<file path="config.mk">
export PLATFORM = asap7
export DESIGN_NAME = imul_iterative_param
export DESIGN_NICKNAME = d
export VERILOG_FILES = /design/src/rtl/imul_pkg.sv /design/src/rtl/imul_iterative_dpath.sv /design/src/rtl/imul_iterative_param.sv
export SDC_FILE = /design/constraint.sdc
export NUM_CORES = 1
export LEC_CHECK = 0
export CORE_MARGIN = 3
export CORE_UTILIZATION = 40
export CORNER = TC
export DETAILED_ROUTE_END_ITERATION = 8
export DONT_BUFFER_PORTS = 1
export PLACE_DENSITY = 0.65
export SLEW_MARGIN = 20
export SYNTH_ARGS = -nofsm -noshare
export SYNTH_HDL_FRONTEND = slang
export SYNTH_SLANG_ARGS = --single-unit
export TNS_END_PERCENT = 20
</file>
<file path="constraint.sdc">
# times in ps, capacitances in fF
create_clock -name clk -period 720 [get_ports clk]
set_input_delay 144 -clock clk [delete_from_list [all_inputs] [get_ports clk]]
set_output_delay 144 -clock clk [all_outputs]
set_load 10 [all_outputs]
</file>
<file path="src/rtl/imul_pkg.sv">
// imul_pkg: shared FSM state type and counter sizing for the iterative multiplier
package imul_pkg;

    typedef enum logic [1:0] {
        IDLE = 2'd0,
        CALC = 2'd1,
        DONE = 2'd2
    } state_e;

    // Counter wide enough to hold NBITS/K with one bit of headroom
    function automatic int cnt_width(input int nbits, input int k);
        return $clog2(nbits / k) + 1;
    endfunction

    localparam int DEFAULT_NBITS = 32;
    localparam int DEFAULT_K     = 1;

endpackage

</file>
<file path="src/rtl/imul_iterative_dpath.sv">
// imul_iterative_dpath: operand shift registers, K-bit partial-product accumulator and step counter
// Optional build macro: IMUL_ITERATIVE_EARLY_TERM_EN adds the b_zero status output
module imul_iterative_dpath
    import imul_pkg::*;
#(
    parameter int NBITS = DEFAULT_NBITS,
    parameter int K     = DEFAULT_K
) (
    input  logic             clk,
    input  logic             reset,
    input  logic             load_i,
    input  logic             step_i,
    input  logic [NBITS-1:0] a_i,
    input  logic [NBITS-1:0] b_i,
    output logic [NBITS-1:0] result_o,
`ifdef IMUL_ITERATIVE_EARLY_TERM_EN
    output logic             b_zero_o,
`endif
    output logic             last_step_o
);

    localparam int CW    = cnt_width(NBITS, K);
    localparam int STEPS = NBITS / K;

    logic [NBITS-1:0] a_q, a_d;
    logic [NBITS-1:0] b_q, b_d;
    logic [NBITS-1:0] res_q, res_d;
    logic [CW-1:0]    cnt_q, cnt_d;
    logic [NBITS-1:0] pp;

    // Partial product of the full multiplicand and the low K multiplier bits, wrapping at NBITS
    always_comb begin
        pp    = a_q * {{(NBITS-K){1'b0}}, b_q[K-1:0]};
        a_d   = load_i ? a_i : step_i ? a_q << K : a_q;
        b_d   = load_i ? b_i : step_i ? b_q >> K : b_q;
        res_d = load_i ? '0  : step_i ? res_q + pp : res_q;
        cnt_d = load_i ? '0  : step_i ? cnt_q + 1'b1 : cnt_q;
    end

    // Datapath registers, cleared immediately by reset
    always_ff @(posedge clk or posedge reset) begin
        if (reset) begin
            a_q   <= '0;
            b_q   <= '0;
            res_q <= '0;
            cnt_q <= '0;
        end else begin
            a_q   <= a_d;
            b_q   <= b_d;
            res_q <= res_d;
            cnt_q <= cnt_d;
        end
    end

    assign result_o    = res_q;
    assign last_step_o = cnt_q == CW'(STEPS - 1);
`ifdef IMUL_ITERATIVE_EARLY_TERM_EN
    assign b_zero_o    = b_q == '0;
`endif

endmodule

</file>
<file path="src/rtl/imul_iterative_param.sv">
// imul_iterative_param: parametrised iterative multiplier with val/rdy streams, FSM plus handshake decode
// Optional build macro: IMUL_ITERATIVE_EARLY_TERM_EN leaves CALC as soon as the multiplier is exhausted
module imul_iterative_param
    import imul_pkg::*;
#(
    parameter int NBITS = DEFAULT_NBITS,
    parameter int K     = DEFAULT_K
) (
    input  logic               clk,
    input  logic               reset,
    input  logic               istream_val,
    output logic               istream_rdy,
    input  logic [2*NBITS-1:0] istream_msg,
    output logic               ostream_val,
    input  logic               ostream_rdy,
    output logic [NBITS-1:0]   ostream_msg
);

    state_e     state_q;
    logic       in_fire;
    logic       out_fire;
    logic       step;
    logic       last_step;
`ifdef IMUL_ITERATIVE_EARLY_TERM_EN
    logic       b_zero;
`endif

    // Moore handshake outputs; rdy is also held low for the whole time reset is asserted
    assign istream_rdy = (state_q == IDLE) & ~reset;
    assign ostream_val = state_q == DONE;
    assign in_fire     = istream_val & istream_rdy;
    assign out_fire    = ostream_val & ostream_rdy;
`ifdef IMUL_ITERATIVE_EARLY_TERM_EN
    assign step        = (state_q == CALC) & ~b_zero;
`else
    assign step        = state_q == CALC;
`endif

    // Control FSM: accept in IDLE, iterate in CALC, hold the result in DONE until taken
    always_ff @(posedge clk or posedge reset) begin
        if (reset) begin
            state_q <= IDLE;
        end else begin
            case (state_q)
                IDLE:    if (in_fire) state_q <= CALC;
`ifdef IMUL_ITERATIVE_EARLY_TERM_EN
                CALC:    if (b_zero || last_step) state_q <= DONE;
`else
                CALC:    if (last_step) state_q <= DONE;
`endif
                DONE:    if (out_fire) state_q <= IDLE;
                default: state_q <= IDLE;
            endcase
        end
    end

    imul_iterative_dpath #(
        .NBITS (NBITS),
        .K     (K)
    ) u_dpath (
        .clk         (clk),
        .reset       (reset),
        .load_i      (in_fire),
        .step_i      (step),
        .a_i         (istream_msg[2*NBITS-1:NBITS]),
        .b_i         (istream_msg[NBITS-1:0]),
        .result_o    (ostream_msg),
`ifdef IMUL_ITERATIVE_EARLY_TERM_EN
        .b_zero_o    (b_zero),
`endif
        .last_step_o (last_step)
    );

endmodule

</file>
==> impl_summary.log, run 1 <==
[metrics] largest fanout on the critical path: between 40 and 50
[metrics] critical path's most frequent cell: OA211x2_ASAP7_75t_R
[metrics] GRT Resource Usage Total: around 6.5%
[metrics] data arrival time of the critical path: between 500 and 600 ps
[metrics] number of global-route vias before repair: between 8000 and 9000
[metrics] number of sinks handled by clock tree synthesis: roughly 100
[metrics] netlist area before placement: 126 um2
[metrics] average wire per standard cell: 2.77 um
[metrics] M4 wire length: ~380 um
[metrics] total count of max-transition violations in the final report: 0
[metrics] FMAX: roughly 1900 MHz
[metrics] overall overflow remaining after global route: 0
[metrics] via density per instance: 8.42
[metrics] max-cap check violation count: 0
[metrics] cells resized by post-CTS repair: 0
[metrics] Final Power: between 0.001 and 0.0015 W
[metrics] synthesis-to-finish area growth: 2.81%
[metrics] final-report setup violation count: 0
[metrics] longest individual stage delay on the worst path: between 80 and 90 ps
[metrics] internal cell power: roughly 0.00065 W
[metrics] Placement Cell Area: between 100 and 150 um2
[metrics] post-synthesis average cell area: about 0.13 um2
[metrics] crit path max-delay cell type: DFFASRHQNx1_ASAP7_75t_R
[metrics] maximum number of pins on one net before global-route repair: 90
[metrics] total core area: 306 um2
[metrics] unrepaired setup endpoints after global routing: false
[metrics] fraction of layout cells with a size suffix above 1: between 20% and 30%
[metrics] PortBufs: 0
[metrics] critical path endpoint category: flip-flop
[metrics] GPL Wtd Cong: approximately 0.56
[metrics] switching power total: between 0.0006 and 0.0007 W
[metrics] top cell family by delay on the critical path: compound AO/OA/AOI/OAI gates
[metrics] post-route cell area: ~130 um2
[metrics] number of unique standard cell types used by synthesis: 44
[metrics] DRC viols: 0
[metrics] H-Tree Depth: 3
[metrics] final design utilization: ~42%
[metrics] cell at the root of the clock tree: BUFx4_ASAP7_75t_R
[metrics] IO Pins: roughly 100
[metrics] number of diodes: 0
[metrics] Reg clk slew, reported paths: 36 ps
[metrics] vias: 9558
[metrics] Compound-Gate Fraction of Synth Area: 30.8%
[metrics] dominant cell type by area after synthesis: DFFASRHQNx1_ASAP7_75t_R
[metrics] post-synthesis xor/xnor area fraction: under 10%
[metrics] number of standard cells after synthesis: about 980
[metrics] sw frac: roughly 50%
[metrics] ordered list of cells on the worst path: BUFx3 -> OR5x1 -> AO33x2 -> AO221x1 -> OA211x2 -> OA22x2 -> OA211x2 -> XNOR2x1 -> OA21x2 -> OAI21x1
[metrics] x dimension of the die: 23.8 um
[metrics] buffers plus inverters on the worst setup path: 1
[metrics] number of post-CTS setup repair buffers: 0
[metrics] class of the tightest hold or removal check: flip-flop to flip-flop
[metrics] final sum of negative setup slack: 0 ps
[metrics] total iterations of the first detailed-routing run: 4
[metrics] clock buffer depth: 2
[metrics] Seq. cell area: roughly 39 um2
[metrics] Yosys warning count: 1
[metrics] worst slew pin tran: roughly 230 ps
[metrics] Combinational Power Share: 61.2%
[metrics] post-route setup slack: about 190 ps
[metrics] final hold vios: 0
[metrics] adder-cell share of the synthesized area: approximately 2.6%
[metrics] sequential area share after synthesis: between 30 and 40%
[metrics] post-route M2 wirelength: 1170 um
[metrics] part of the total power dissipated in the clock network: just under 8%
[metrics] multi-input gate area in the final layout: 74.2 um2
[metrics] TritonCTS clock tree: done
[metrics] Min Clock Period, post-route: 534 ps
[metrics] half-perimeter wire length after placement: between 2000 and 2500 um
[metrics] antenna-violating nets left: 0
[metrics] fraction of the cycle the final worst path needs: ~74%
[metrics] area fraction in and, or, nand and nor cells after synthesis: a little under a fifth
[metrics] Leakage: 89.3 nW
[metrics] top post-synthesis cells by area: DFFASRHQNx1_ASAP7_75t_R (31%), AO21x1_ASAP7_75t_R (8.6%), XNOR2x2_ASAP7_75t_R (6.2%), AO32x1_ASAP7_75t_R (5.8%), BUFx2_ASAP7_75t_R (4.8%)
[metrics] # nets final: about 1100
[metrics] power density cells: between 9000 and 10000 nW/um2
[metrics] Yosys reg bits: approximately 100
[metrics] total of fill cells in the finished design: between 1500 and 2000
[metrics] pre-CTS setup slack: around 200 ps
[metrics] initial cell density of the core: 41.2%
[metrics] drt first-iter violations: between 300 and 400
[metrics] global-route wire length before repair: between 4000 and 5000 um
[metrics] number of standard-cell rows in the floorplan: between 60 and 70
[metrics] TritonCTS buffer count: 9
[metrics] count of hold buffers inserted by post-cts repair: 0
[metrics] largest voltage drop on the vdd net: between 2 and 3 mV
[metrics] dominant combinational cell family by area after synthesis: compound AO/OA/AOI/OAI gates
[metrics] later-pin clock latency in the skew report: just over 70 ps
[metrics] critical setup path kind: flip-flop to flip-flop
[metrics] part of the power in registers: approximately 31%
[metrics] total length of routed wires: roughly 3100 um
[metrics] final worst clock skew: ~6.8 ps
[metrics] outcome: finished, final reports clean
[metrics] Worst Path Required: a little under 800 ps
[metrics] kind of start point of the critical path: flip-flop
[metrics] area enclosed by the die boundary: 564 um2
[metrics] fraction of post-synthesis cell area in the top cell type by area: a little under a third
[metrics] Die H: about 24 um
[metrics] M3 Routed Length: between 1000 and 1500 um
[metrics] worst slew slack as a fraction of its limit: ~28%
## tightest hold or removal path: cells and delay by family (launching register included)
kind                   cells  cell delay [ps]
DFF                        1               58
buffers and inverters      1               10
AOI/OAI and AO/OA          1               21
## power by group through the flow
| stage | Sequential [W] | Clock (W) | Combinational (W) |
|---|---|---|---|
| finish | 0.000403 | 0.0000994 | 0.000793 |
| global route | 0.000412 | 0.000107 | 0.000830 |
| CTS | 0.000402 | 0.000101 | 0.000795 |
| detailed placement | 0.000408 | 0 | 0.000793 |
| global placement | 0.000406 | 0 | 0.000789 |
| floorplan | 0.000304 | 0 | 0.000861 |
## area by class of cell
class                   count  share of cell area, %
multi-input cells         672                   57.3
flip-flops and latches    104                   30.4
inverters                 104                   3.56
tie cells                 104                   3.51
well taps                 128                   2.88
clock inverters             6                   1.05
clock buffers              10                  0.765
repair buffers              7                  0.563
## cell families after synthesis
group,Yosys count
compound gates,348
xor+xnor,57
fa+ha+maj,24
buf+inv,204
flops,104
other cells,1
simple gates,243
## worst paths after layout
kind / from / slack, ps / to / cells after the start
min in group asynchronous: reset / 80 / u_dpath.b_q[29] / 1
min: u_dpath.b_q[3] / 68 / u_dpath.b_q[3] / 2
max: u_dpath.b_q[0] / 186 / u_dpath.result_o[28] / 10
max reg2reg: u_dpath.b_q[0] / 186 / u_dpath.result_o[28] / 10
max in group asynchronous: reset / 472 / u_dpath.result_o[14] / 2
min reg2reg: u_dpath.b_q[3] / 68 / u_dpath.b_q[3] / 2
## cell usage after synthesis (all sizes together)
library cell	n
AOI21	17
AO21	124
AO32	63
TIEHI	1
DFFASRHQN	104
OA222	2
NOR2	35
INV	104
FA	1
XNOR2	54
NOR3	8
AO211	5
AND3	27
OR2	39
NAND2	19
OA21	43
AND2	23
MAJ	23
NAND3	5
BUF	100
OR3	44
XOR2	3
OR5	9
OA221	1
AO22	10
AO33	3
OA22	11
AOI211	3
AND4	3
AO221	13
AOI22	1
OA211	15
OA31	3
AND5	1
OAI21	31
OAI22	2
OR4	30
AO31	1
## metal layers
metal | part of all wire, % | track usage [%] | up-vias
M3 | 45 | 12.0 | 628
M6 | 0 | 0 | 0
M4 | 12 | 2.80 | 88
M7 | 0 | 0 | -
M5 | 5.2 | 2.36 | 2
M2 | 37 | 14.7 | 5397
M1 | - | - | 3443
## per-stage QoR
step | cells | hold WS (ps)
2_1_floorplan | 1084 | 66.7
3_3_place_gp | 1119 | 69.0
5_1_grt | 1135 | 64.0
6_report | 1135 | 67.7
3_5_place_dp | 1119 | 69.2
4_1_cts | 1135 | 67.1
## flip-flops by register name, summed over array words and instances, names as in the netlist
signal	flops
state_q	2
u_dpath.a_q	32
u_dpath.b_q	32
u_dpath.cnt_q	6
u_dpath.result_o	32
## layout by cell type, fill, tap and decap left out, drive strengths merged, types with 5 or more instances in the layout
master	netlist	layout
NOR2	35	35
OR3	44	44
NOR3	8	8
OAI21	31	31
AO22	10	10
OR5	9	9
OA211	15	15
AND2	23	23
AO32	63	63
AO21	124	124
NAND3	5	5
INV	104	107
AO211	5	5
OR4	30	30
OA22	11	11
OA21	43	43
DFFASRHQN	104	104
OR2	39	39
AO221	13	13
NAND2	19	19
MAJ	23	23
AND3	27	27
BUF	100	17
XNOR2	54	54
TIEHI	1	104
AOI21	17	17
(Power assumes the default switching activity.)
==> run 2: changes to the inputs <==
- ABC_AREA: unset -> 1
- clock period: 720 -> 443 ps (I/O delays scaled with it)
==> run 2 against run 1 <==
Sequential share of layout area increased by 0.076 points. Register-to-register slack worse by 140 ps. Synthesized cell count is 4.9% lower. Clock skew decreased by 0.96 ps. Die area down 4.5%. Worst hold slack worse by 50 ps. Critical path depth grew 2. Sequential cell count unchanged. Wire length decreased by 9.3%. Maximum frequency up 35%. Largest cell class unchanged.
==> impl_summary.log, run 2 <==
[metrics] outcome: finished, final reports clean
[metrics] leading cell type in the layout, fill and taps excluded: INVx1_ASAP7_75t_R
[metrics] total length of routed wires: 2850 um (-9.3%)
[metrics] part of the total power dissipated in the clock network: 8.8% (+1.1 points)
[metrics] synthesis-to-finish area growth: 9.07%
[metrics] number of standard-cell rows in the floorplan: 62 (-3.1%)
[metrics] netlist area before placement: 119 um2 (-6.0%)
[metrics] fraction of the cycle the final worst path needs: 89.4% (+15 points)
[metrics] post-route setup slack: 47.1 ps (-139 ps)
[metrics] number of post-CTS setup repair buffers: 0 (unchanged)
[metrics] pre-CTS setup slack: 49.7 ps (-151 ps)
[metrics] post-synthesis average cell area: 0.127 um2 (-1.1%)
[metrics] x dimension of the die: 23.2 um (-2.3%)
[metrics] FMAX: 2530 MHz (+35%)
[metrics] max-cap check violation count: 0 (unchanged)
[metrics] total count of max-transition violations in the final report: 0 (unchanged)
[metrics] top library cells by usage in the layout, fill and taps aside: INVx1_ASAP7_75t_R (160), NOR2x1_ASAP7_75t_R (118), NAND2x1_ASAP7_75t_R (107)
[metrics] count of hold buffers inserted by post-cts repair: 0 (unchanged)
[metrics] # nets final: 1119 (+4.5%)
[metrics] final worst clock skew: 5.81 ps (-0.961 ps)
[metrics] worst slew slack as a fraction of its limit: 29.6% (+1.8 points)
[metrics] dpl cells: 1163 (+3.9%)
[metrics] drt first-iter violations: 367 (+13%)
[metrics] most common cell in the synthesized netlist: INVx1_ASAP7_75t_R
[metrics] number of sinks handled by clock tree synthesis: 104 (unchanged)
[metrics] Async SR Flop Fraction: 100% (unchanged)
[metrics] total of fill cells in the finished design: 1515 (-3.3%)
[metrics] Reg clk slew, reported paths: 34 ps (-2 ps)
[metrics] kind of start point of the critical path: flip-flop
[metrics] antenna-violating nets left: 0 (unchanged)
[metrics] part of the power in registers: 27.8% (-3.3 points)
[metrics] later-pin clock latency in the skew report: 72 ps (about the same)
[metrics] final hold vios: 0 (unchanged)
[metrics] GPL Wtd Cong: 0.574 (+3.3%)
[metrics] fraction of post-synthesis cell area in the top cell type by area: 33.3% (+2.0 points)
[metrics] final sum of negative setup slack: 0 ps (unchanged)
[metrics] sw frac: 51.3% (+1.4 points)
[metrics] worst slew pin tran: 225 ps (-5.72 ps)
[metrics] Leakage: 85.0 nW (-4.9%)
[metrics] number of global-route vias before repair: 7636 (-7.3%)
[metrics] internal cell power: 0.000901 W (+39%)
[metrics] final-report setup violation count: 0 (unchanged)
[metrics] unrepaired setup endpoints after global routing: false
[metrics] critical path endpoint category: flip-flop
[metrics] multi-input gate area in the final layout: 68.7 um2 (-7.4%)
[metrics] PortBufs: 0 (unchanged)
[metrics] switching power total: 0.000949 W (+47%)
[metrics] number of standard cells after synthesis: 933 (-4.9%)
[metrics] via density per instance: 7.18 (-15%)
[metrics] initial cell density of the core: 41.2% (+0.048 points)
[metrics] dominant cell type by area after synthesis: DFFASRHQNx1_ASAP7_75t_R
[metrics] total core area: 287 um2 (-6.1%)
[metrics] Post-synth top flop: DFFASRHQNx1_ASAP7_75t_R
[metrics] TritonCTS buffer count: 9 (unchanged)
[metrics] cell at the root of the clock tree: BUFx4_ASAP7_75t_R
[metrics] number of diodes: 0 (unchanged)
[metrics] data arrival time of the critical path: 450 ps (-135 ps)
[metrics] TritonCTS clock tree: done
[metrics] top post-synthesis cells by area: DFFASRHQNx1_ASAP7_75t_R (33%), NOR2x1_ASAP7_75t_R (8.7%), NAND2x1_ASAP7_75t_R (7.9%), AO221x1_ASAP7_75t_R (7.5%), AOI21x1_ASAP7_75t_R (7.2%)
[metrics] power density cells: 14300 nW/um2 (+43%)
[metrics] clock buffer depth: 2 (unchanged)
[metrics] cells resized by post-CTS repair: 0 (unchanged)
[metrics] leading cell types by count after synthesis: INVx1_ASAP7_75t_R (161), NOR2x1_ASAP7_75t_R (118), NAND2x1_ASAP7_75t_R (107)
[metrics] total iterations of the first detailed-routing run: 4 (unchanged)
[metrics] largest fanout on the critical path: 23 (-53%)
[metrics] critical setup path kind: flip-flop to flip-flop
[metrics] Worst Path Required: 497 ps (-274 ps)
[metrics] number of unique standard cell types used by synthesis: 32 (-27%)
[metrics] average wire per standard cell: 2.42 um (-13%)
[metrics] final design utilization: 45.0% (+2.6 points)
[metrics] Yosys warning count: 1 (unchanged)
[metrics] Combinational Power Share: 63.4% (+2.2 points)
[metrics] GRT Resource Usage Total: 6.32% (-0.19 points)
[metrics] DRC viols: 0 (unchanged)
[metrics] IO Pins: 102 (unchanged)
[metrics] Seq. cell area: 39.4 um2 (unchanged)
[metrics] H-Tree Depth: 3 (unchanged)
[metrics] vias: 8471 (-11%)
[metrics] Yosys reg bits: 104 (unchanged)
[metrics] area enclosed by the die boundary: 539 um2 (-4.5%)
[metrics] Min Clock Period, post-route: 396 ps (-138 ps)
[metrics] global-route wire length before repair: 4260 um (-10%)
[metrics] class of the tightest hold or removal check: primary input to flip-flop
[metrics] half-perimeter wire length after placement: 2290 um (+4.3%)
[metrics] maximum number of pins on one net before global-route repair: 105 (+17%)
[metrics] overall overflow remaining after global route: 0 (unchanged)
[metrics] fraction of layout cells with a size suffix above 1: 14.1% (-10 points)
[metrics] Finished Layout Cells: 1179 (+3.9%)
[metrics] sequential area share after synthesis: 33.3% (+2.0 points)
[metrics] largest voltage drop on the vdd net: 4.03 mV (+36%)
[metrics] Die H: 23.2 um (-2.3%)
-- run 2: logic make-up after synthesis --
group | count (synthesis) | share of synthesized area (%)
compound gates | 241 | 25.2
buf+inv | 200 | 8.75
other cells | 1 | 0.0369
simple gates | 341 | 26.5
flops | 104 | 33.3
fa+ha+maj | 1 | 0.172
xor+xnor | 45 | 6.10
-- run 2: power groups by stage --
stage | clock network [W] | registers (W) | logic (W)
after floorplan | 0 | 0.000510 | 0.00104
after CTS | 0.000166 | 0.000514 | 0.00118
after global placement | 0 | 0.000522 | 0.00117
final | 0.000163 | 0.000514 | 0.00117
after global routing | 0.000174 | 0.000521 | 0.00123
after detailed placement | 0 | 0.000523 | 0.00118
-- run 2: area by class of cell --
class	instances	area share (%)
multi-input cells	628	53.1
flip-flops and latches	104	30.5
inverters	164	5.61
tie cells	104	3.52
well taps	124	2.80
repair buffers	39	2.77
clock inverters	7	0.959
clock buffers	9	0.711
-- run 2: critical path, stage by stage (launching register included) --
cell and delay (ps):
DFFASRHQNx1_ASAP7_75t_R 68, BUFx6f_ASAP7_75t_R 40, NOR2x1_ASAP7_75t_R 27, NAND2x1_ASAP7_75t_R 20, INVx1_ASAP7_75t_R 14, FAx1_ASAP7_75t_R 40
NOR3x1_ASAP7_75t_R 36, OAI21x1_ASAP7_75t_R 29, OAI21x1_ASAP7_75t_R 29, NAND2x1_ASAP7_75t_R 20, NAND2x1_ASAP7_75t_R 14, AND2x2_ASAP7_75t_R 23
OAI21x1_ASAP7_75t_R 11
-- run 2: path summary, 6_finish.rpt --
path                                        endpoint  slack (ps)  cells past startpoint           startpoint
worst max-delay path            u_dpath.result_o[26]          47                     12       u_dpath.b_q[0]
worst max register to register  u_dpath.result_o[26]          47                     12       u_dpath.b_q[0]
min in group asynchronous             u_dpath.a_q[2]          35                      2                reset
max in group asynchronous        u_dpath.result_o[9]         336                      2                reset
worst min-delay path                 u_dpath.b_q[31]          18                      1      istream_msg[31]
worst min register to register   u_dpath.result_o[1]          55                      1  u_dpath.result_o[1]
-- run 2: metrics by stage --
step	hold slack [ps]	area, um2	total power, W
global placement	55.7	127	0.00169
floorplan	54.3	123	0.00155
detailed placement	56.5	127	0.00170
finish	17.7	129	0.00185
CTS	14.0	129	0.00186
global route	10.3	129	0.00193
-- run 2: metal layers --
metal  wire length (um)  vias up  global-route usage [%]
M1                    -     3201                       -
M2                 1040     4705                    13.9
M3                 1320      484                    11.9
M4                  366       81                    3.05
M5                  128        0                    2.04
M6                    0        0                       0
M7                    0        -                       0
==> run 3: changes to the inputs <==
- GPL_TIMING_DRIVEN: unset -> 0
- SYNTH_HIERARCHICAL: unset -> 1
- SYNTH_MINIMUM_KEEP_SIZE: unset -> 0
==> run 3 against run 2 <==
Critical path depth grew 2. Combinational power is 15% lower. Clock-buffer cell count is the same. Utilization up 0.13 points. Non-clock buffer count decreased by 3. Clock power barely moved. Sequential share of layout area about the same.
==> impl_summary.log, run 3 <==
[metrics] post-route cell area: 129 um2 (about the same)
[metrics] number of sinks handled by clock tree synthesis: 104 (unchanged)
[metrics] clock buffer depth: 2 (unchanged)
[metrics] dpl cells: 1109 (-4.6%)
[metrics] fraction of the cycle the final worst path needs: 95.9% (+6.5 points)
[metrics] outcome: finished, final reports clean
[metrics] TritonCTS buffer count: 9 (unchanged)
[metrics] area enclosed by the die boundary: 536 um2 (-0.56%)
[metrics] total count of max-transition violations in the final report: 0 (unchanged)
[metrics] x dimension of the die: 23.1 um (-0.28%)
[metrics] setup slack, reg-to-reg: 18 ps (-29 ps)
[metrics] cell at the root of the clock tree: BUFx4_ASAP7_75t_R
[metrics] half-perimeter wire length after placement: 2320 um (+1.3%)
[metrics] maximum number of pins on one net before global-route repair: 48 (-54%)
[metrics] final worst clock skew: 5.94 ps (+0.132 ps)
[metrics] largest fanout on the critical path: 10 (-57%)
[metrics] number of standard-cell rows in the floorplan: 62 (unchanged)
[metrics] capture point of the worst reg-to-reg path: u_dpath/result_o[28]
[metrics] worst slew slack as a fraction of its limit: 55.3% (+26 points)
[metrics] final-report setup violation count: 0 (unchanged)
[metrics] worst slew pin tran: 143 ps (-82.1 ps)
[metrics] cells resized by post-CTS repair: 0 (unchanged)
[metrics] later-pin clock latency in the skew report: 69 ps (-3 ps)
[metrics] Reg clk slew, reported paths: 36 ps (about the same)
[metrics] Yosys reg bits: 104 (unchanged)
[metrics] leading cell types by count after synthesis: INVx1_ASAP7_75t_R (139), DFFASRHQNx1_ASAP7_75t_R (104), AND2x2_ASAP7_75t_R (93)
[metrics] depth of the worst register-to-register path: 14 (+2)
[metrics] total iterations of the first detailed-routing run: 4 (unchanged)
[metrics] leading cell type in the layout, fill and taps excluded: INVx1_ASAP7_75t_R
[metrics] GPL Wtd Cong: 0.582 (+1.4%)
[metrics] PortBufs: 0 (unchanged)
[metrics] Leakage: 90.8 nW (+6.8%)
[metrics] dominant cell type by area after synthesis: DFFASRHQNx1_ASAP7_75t_R
[metrics] most common cell in the synthesized netlist: INVx1_ASAP7_75t_R
[metrics] final design utilization: 45.1% (+0.13 points)
[metrics] via density per instance: 7.01 (-2.5%)
[metrics] global-route wire length before repair: 4130 um (-3.1%)
[metrics] post-synthesis average cell area: 0.134 um2 (+5.1%)
[metrics] netlist area before placement: 118 um2 (-0.75%)
[metrics] Min Clock Period, post-route: 425 ps (+28.8 ps)
[metrics] sequential area share after synthesis: 33.5% (+0.25 points)
[metrics] Die H: 23.1 um (-0.28%)
[metrics] FMAX: 2350 MHz (-6.8%)
[metrics] final sum of negative setup slack: 0 ps (unchanged)
[metrics] average wire per standard cell: 2.41 um (-0.20%)
[metrics] synthesis-to-finish area growth: 9.87%
[metrics] fraction of post-synthesis cell area in the top cell type by area: 33.5% (+0.25 points)
[metrics] number of diodes: 0 (unchanged)
[metrics] final worst hold slack: 11.3 ps (-6.45 ps)
[metrics] top library cells by usage in the layout, fill and taps aside: INVx1_ASAP7_75t_R (138), DFFASRHQNx1_ASAP7_75t_R (104), TIEHIx1_ASAP7_75t_R (104)
[metrics] initial cell density of the core: 41.1% (-0.18 points)
[metrics] critical setup path kind: flip-flop to flip-flop
[metrics] overall overflow remaining after global route: 0 (unchanged)
[metrics] final hold vios: 0 (unchanged)
[metrics] total core area: 287 um2 (-0.31%)
[metrics] Yosys warning count: 33 (+32)
[metrics] IO Pins: 102 (unchanged)
[metrics] Async SR Flop Fraction: 100% (unchanged)
[metrics] vias: 7903 (-6.7%)
[metrics] unrepaired setup endpoints after global routing: false
[metrics] number of global-route vias before repair: 7415 (-2.9%)
[metrics] number of standard cells after synthesis: 881 (-5.6%)
[metrics] Worst Path Required: 495 ps (-3 ps)
[metrics] H-Tree Depth: 3 (unchanged)
[metrics] top post-synthesis cells by area: DFFASRHQNx1_ASAP7_75t_R (34%), XOR2x2_ASAP7_75t_R (8.3%), AO221x1_ASAP7_75t_R (7.6%), OAI21x1_ASAP7_75t_R (7.5%), AND2x2_ASAP7_75t_R (6.9%)
[metrics] max-cap check violation count: 0 (unchanged)
[metrics] # nets final: 1068 (-4.6%)
[metrics] number of unique standard cell types used by synthesis: 34 (+6.3%)
[metrics] critical path endpoint category: flip-flop
[metrics] fraction of layout cells with a size suffix above 1: 25.3% (+11 points)
[metrics] power density cells: 12500 nW/um2 (-13%)
[metrics] GRT Resource Usage Total: 6.13% (-0.18 points)
[metrics] DRC viols: 0 (unchanged)
[metrics] TritonCTS clock tree: done
[metrics] Finished Layout Cells: 1128 (-4.3%)
[metrics] Post-synth top flop: DFFASRHQNx1_ASAP7_75t_R
[metrics] kind of start point of the critical path: flip-flop
[metrics] number of post-CTS setup repair buffers: 0 (unchanged)
[metrics] critical register-to-register path startpoint: u_dpath/b_q[0]
[metrics] Placement Cell Area: 127 um2 (-0.47%)
[metrics] antenna-violating nets left: 0 (unchanged)
[metrics] class of the tightest hold or removal check: primary input to asynchronous set/reset pin
[metrics] total of fill cells in the finished design: 1540 (+1.7%)
[metrics] count of hold buffers inserted by post-cts repair: 1 (+1)
[metrics] largest voltage drop on the vdd net: 3.29 mV (-18%)
[metrics] total length of routed wires: 2720 um (-4.5%)
[metrics] drt first-iter violations: 187 (-49%)
[metrics] data arrival time of the critical path: 476 ps (+26 ps)
==> run 3: power breakdown <==
part	internal [W]	switching, W	leakage (nW)	total (W)
registers	0.000396	0.0000683	16.6	0.000464
logic	0.000358	0.000633	72.0	0.000991
clock network	0.0000496	0.000113	2.16	0.000163
total	0.000803	0.000815	90.8	0.00162
==> run 3: how the worst max path moves through the flow <==
stage,startpoint,to,slack (ps),cells after the start
final,u_dpath/b_q[0],u_dpath/result_o[28],18,14
after floorplan,u_dpath/b_q[0],u_dpath/result_o[20],68,13
after global placement,reset,u_dpath/result_o[30],1,1
after detailed placement,u_dpath/b_q[0],u_dpath/result_o[22],23,14
after global routing,u_dpath/b_q[0],u_dpath/result_o[22],7,14
after CTS,u_dpath/b_q[0],u_dpath/result_o[22],20,14
==> run 3: metrics by stage <==
step | power [W] | setup WS [ps]
after floorplan | 0.00136 | 68.0
after global placement | 0.00146 | 1.30
after detailed placement | 0.00147 | 23.2
after CTS | 0.00163 | 19.5
after global routing | 0.00169 | 6.78
final | 0.00162 | 18.3
==> run 3: cells by family after synthesis <==
family	count (synthesis)	synth area share, %
adders and majority gates	2	0.285
AOI/OAI and AO/OA	230	24.4
buffers and inverters	175	8.01
other	2	0.0744
and+or+nand+nor	307	25.4
xor gates and xnor gates	61	8.32
DFF	104	33.5
==> run 3: area by class of cell <==
class | instances | area, um2 | area share [%]
Multi-Input combinational cell | 600 | 68.7 | 53.2
Sequential cell | 104 | 39.4 | 30.5
Inverter | 144 | 6.44 | 4.99
Tie cell | 104 | 4.55 | 3.52
Tap cell | 124 | 3.62 | 2.80
Buffer | 31 | 3.02 | 2.34
Clock inverter | 7 | 1.59 | 1.23
Timing Repair Buffer | 5 | 0.977 | 0.756
Clock buffer | 9 | 0.919 | 0.711
==> run 3: critical path, cell delays in order (launching register included) <==
cell and delay [ps]:
DFFASRHQNx1_ASAP7_75t_R 71, BUFx12f_ASAP7_75t_R 25, BUFx12f_ASAP7_75t_R 23, NOR2x1_ASAP7_75t_R 15
NAND2x1_ASAP7_75t_R 24, INVx1_ASAP7_75t_R 20, FAx1_ASAP7_75t_R 35, NOR3x1_ASAP7_75t_R 42
AOI21x1_ASAP7_75t_R 25, NOR2x1_ASAP7_75t_R 19, OAI21x1_ASAP7_75t_R 34, NOR2x2_ASAP7_75t_R 22
OAI21x1_ASAP7_75t_R 16, NAND2x1_ASAP7_75t_R 12, OAI21x1_ASAP7_75t_R 13
==> run 3: metal layers <==
layer  global-route usage, %  wire length, um  up-vias
M1                         -                -     2995
M2                      12.4              984     4473
M3                      12.3             1300      354
M4                      3.40              312       79
M5                      1.81              123        2
M6                         0                0        0
M7                         0                0        -
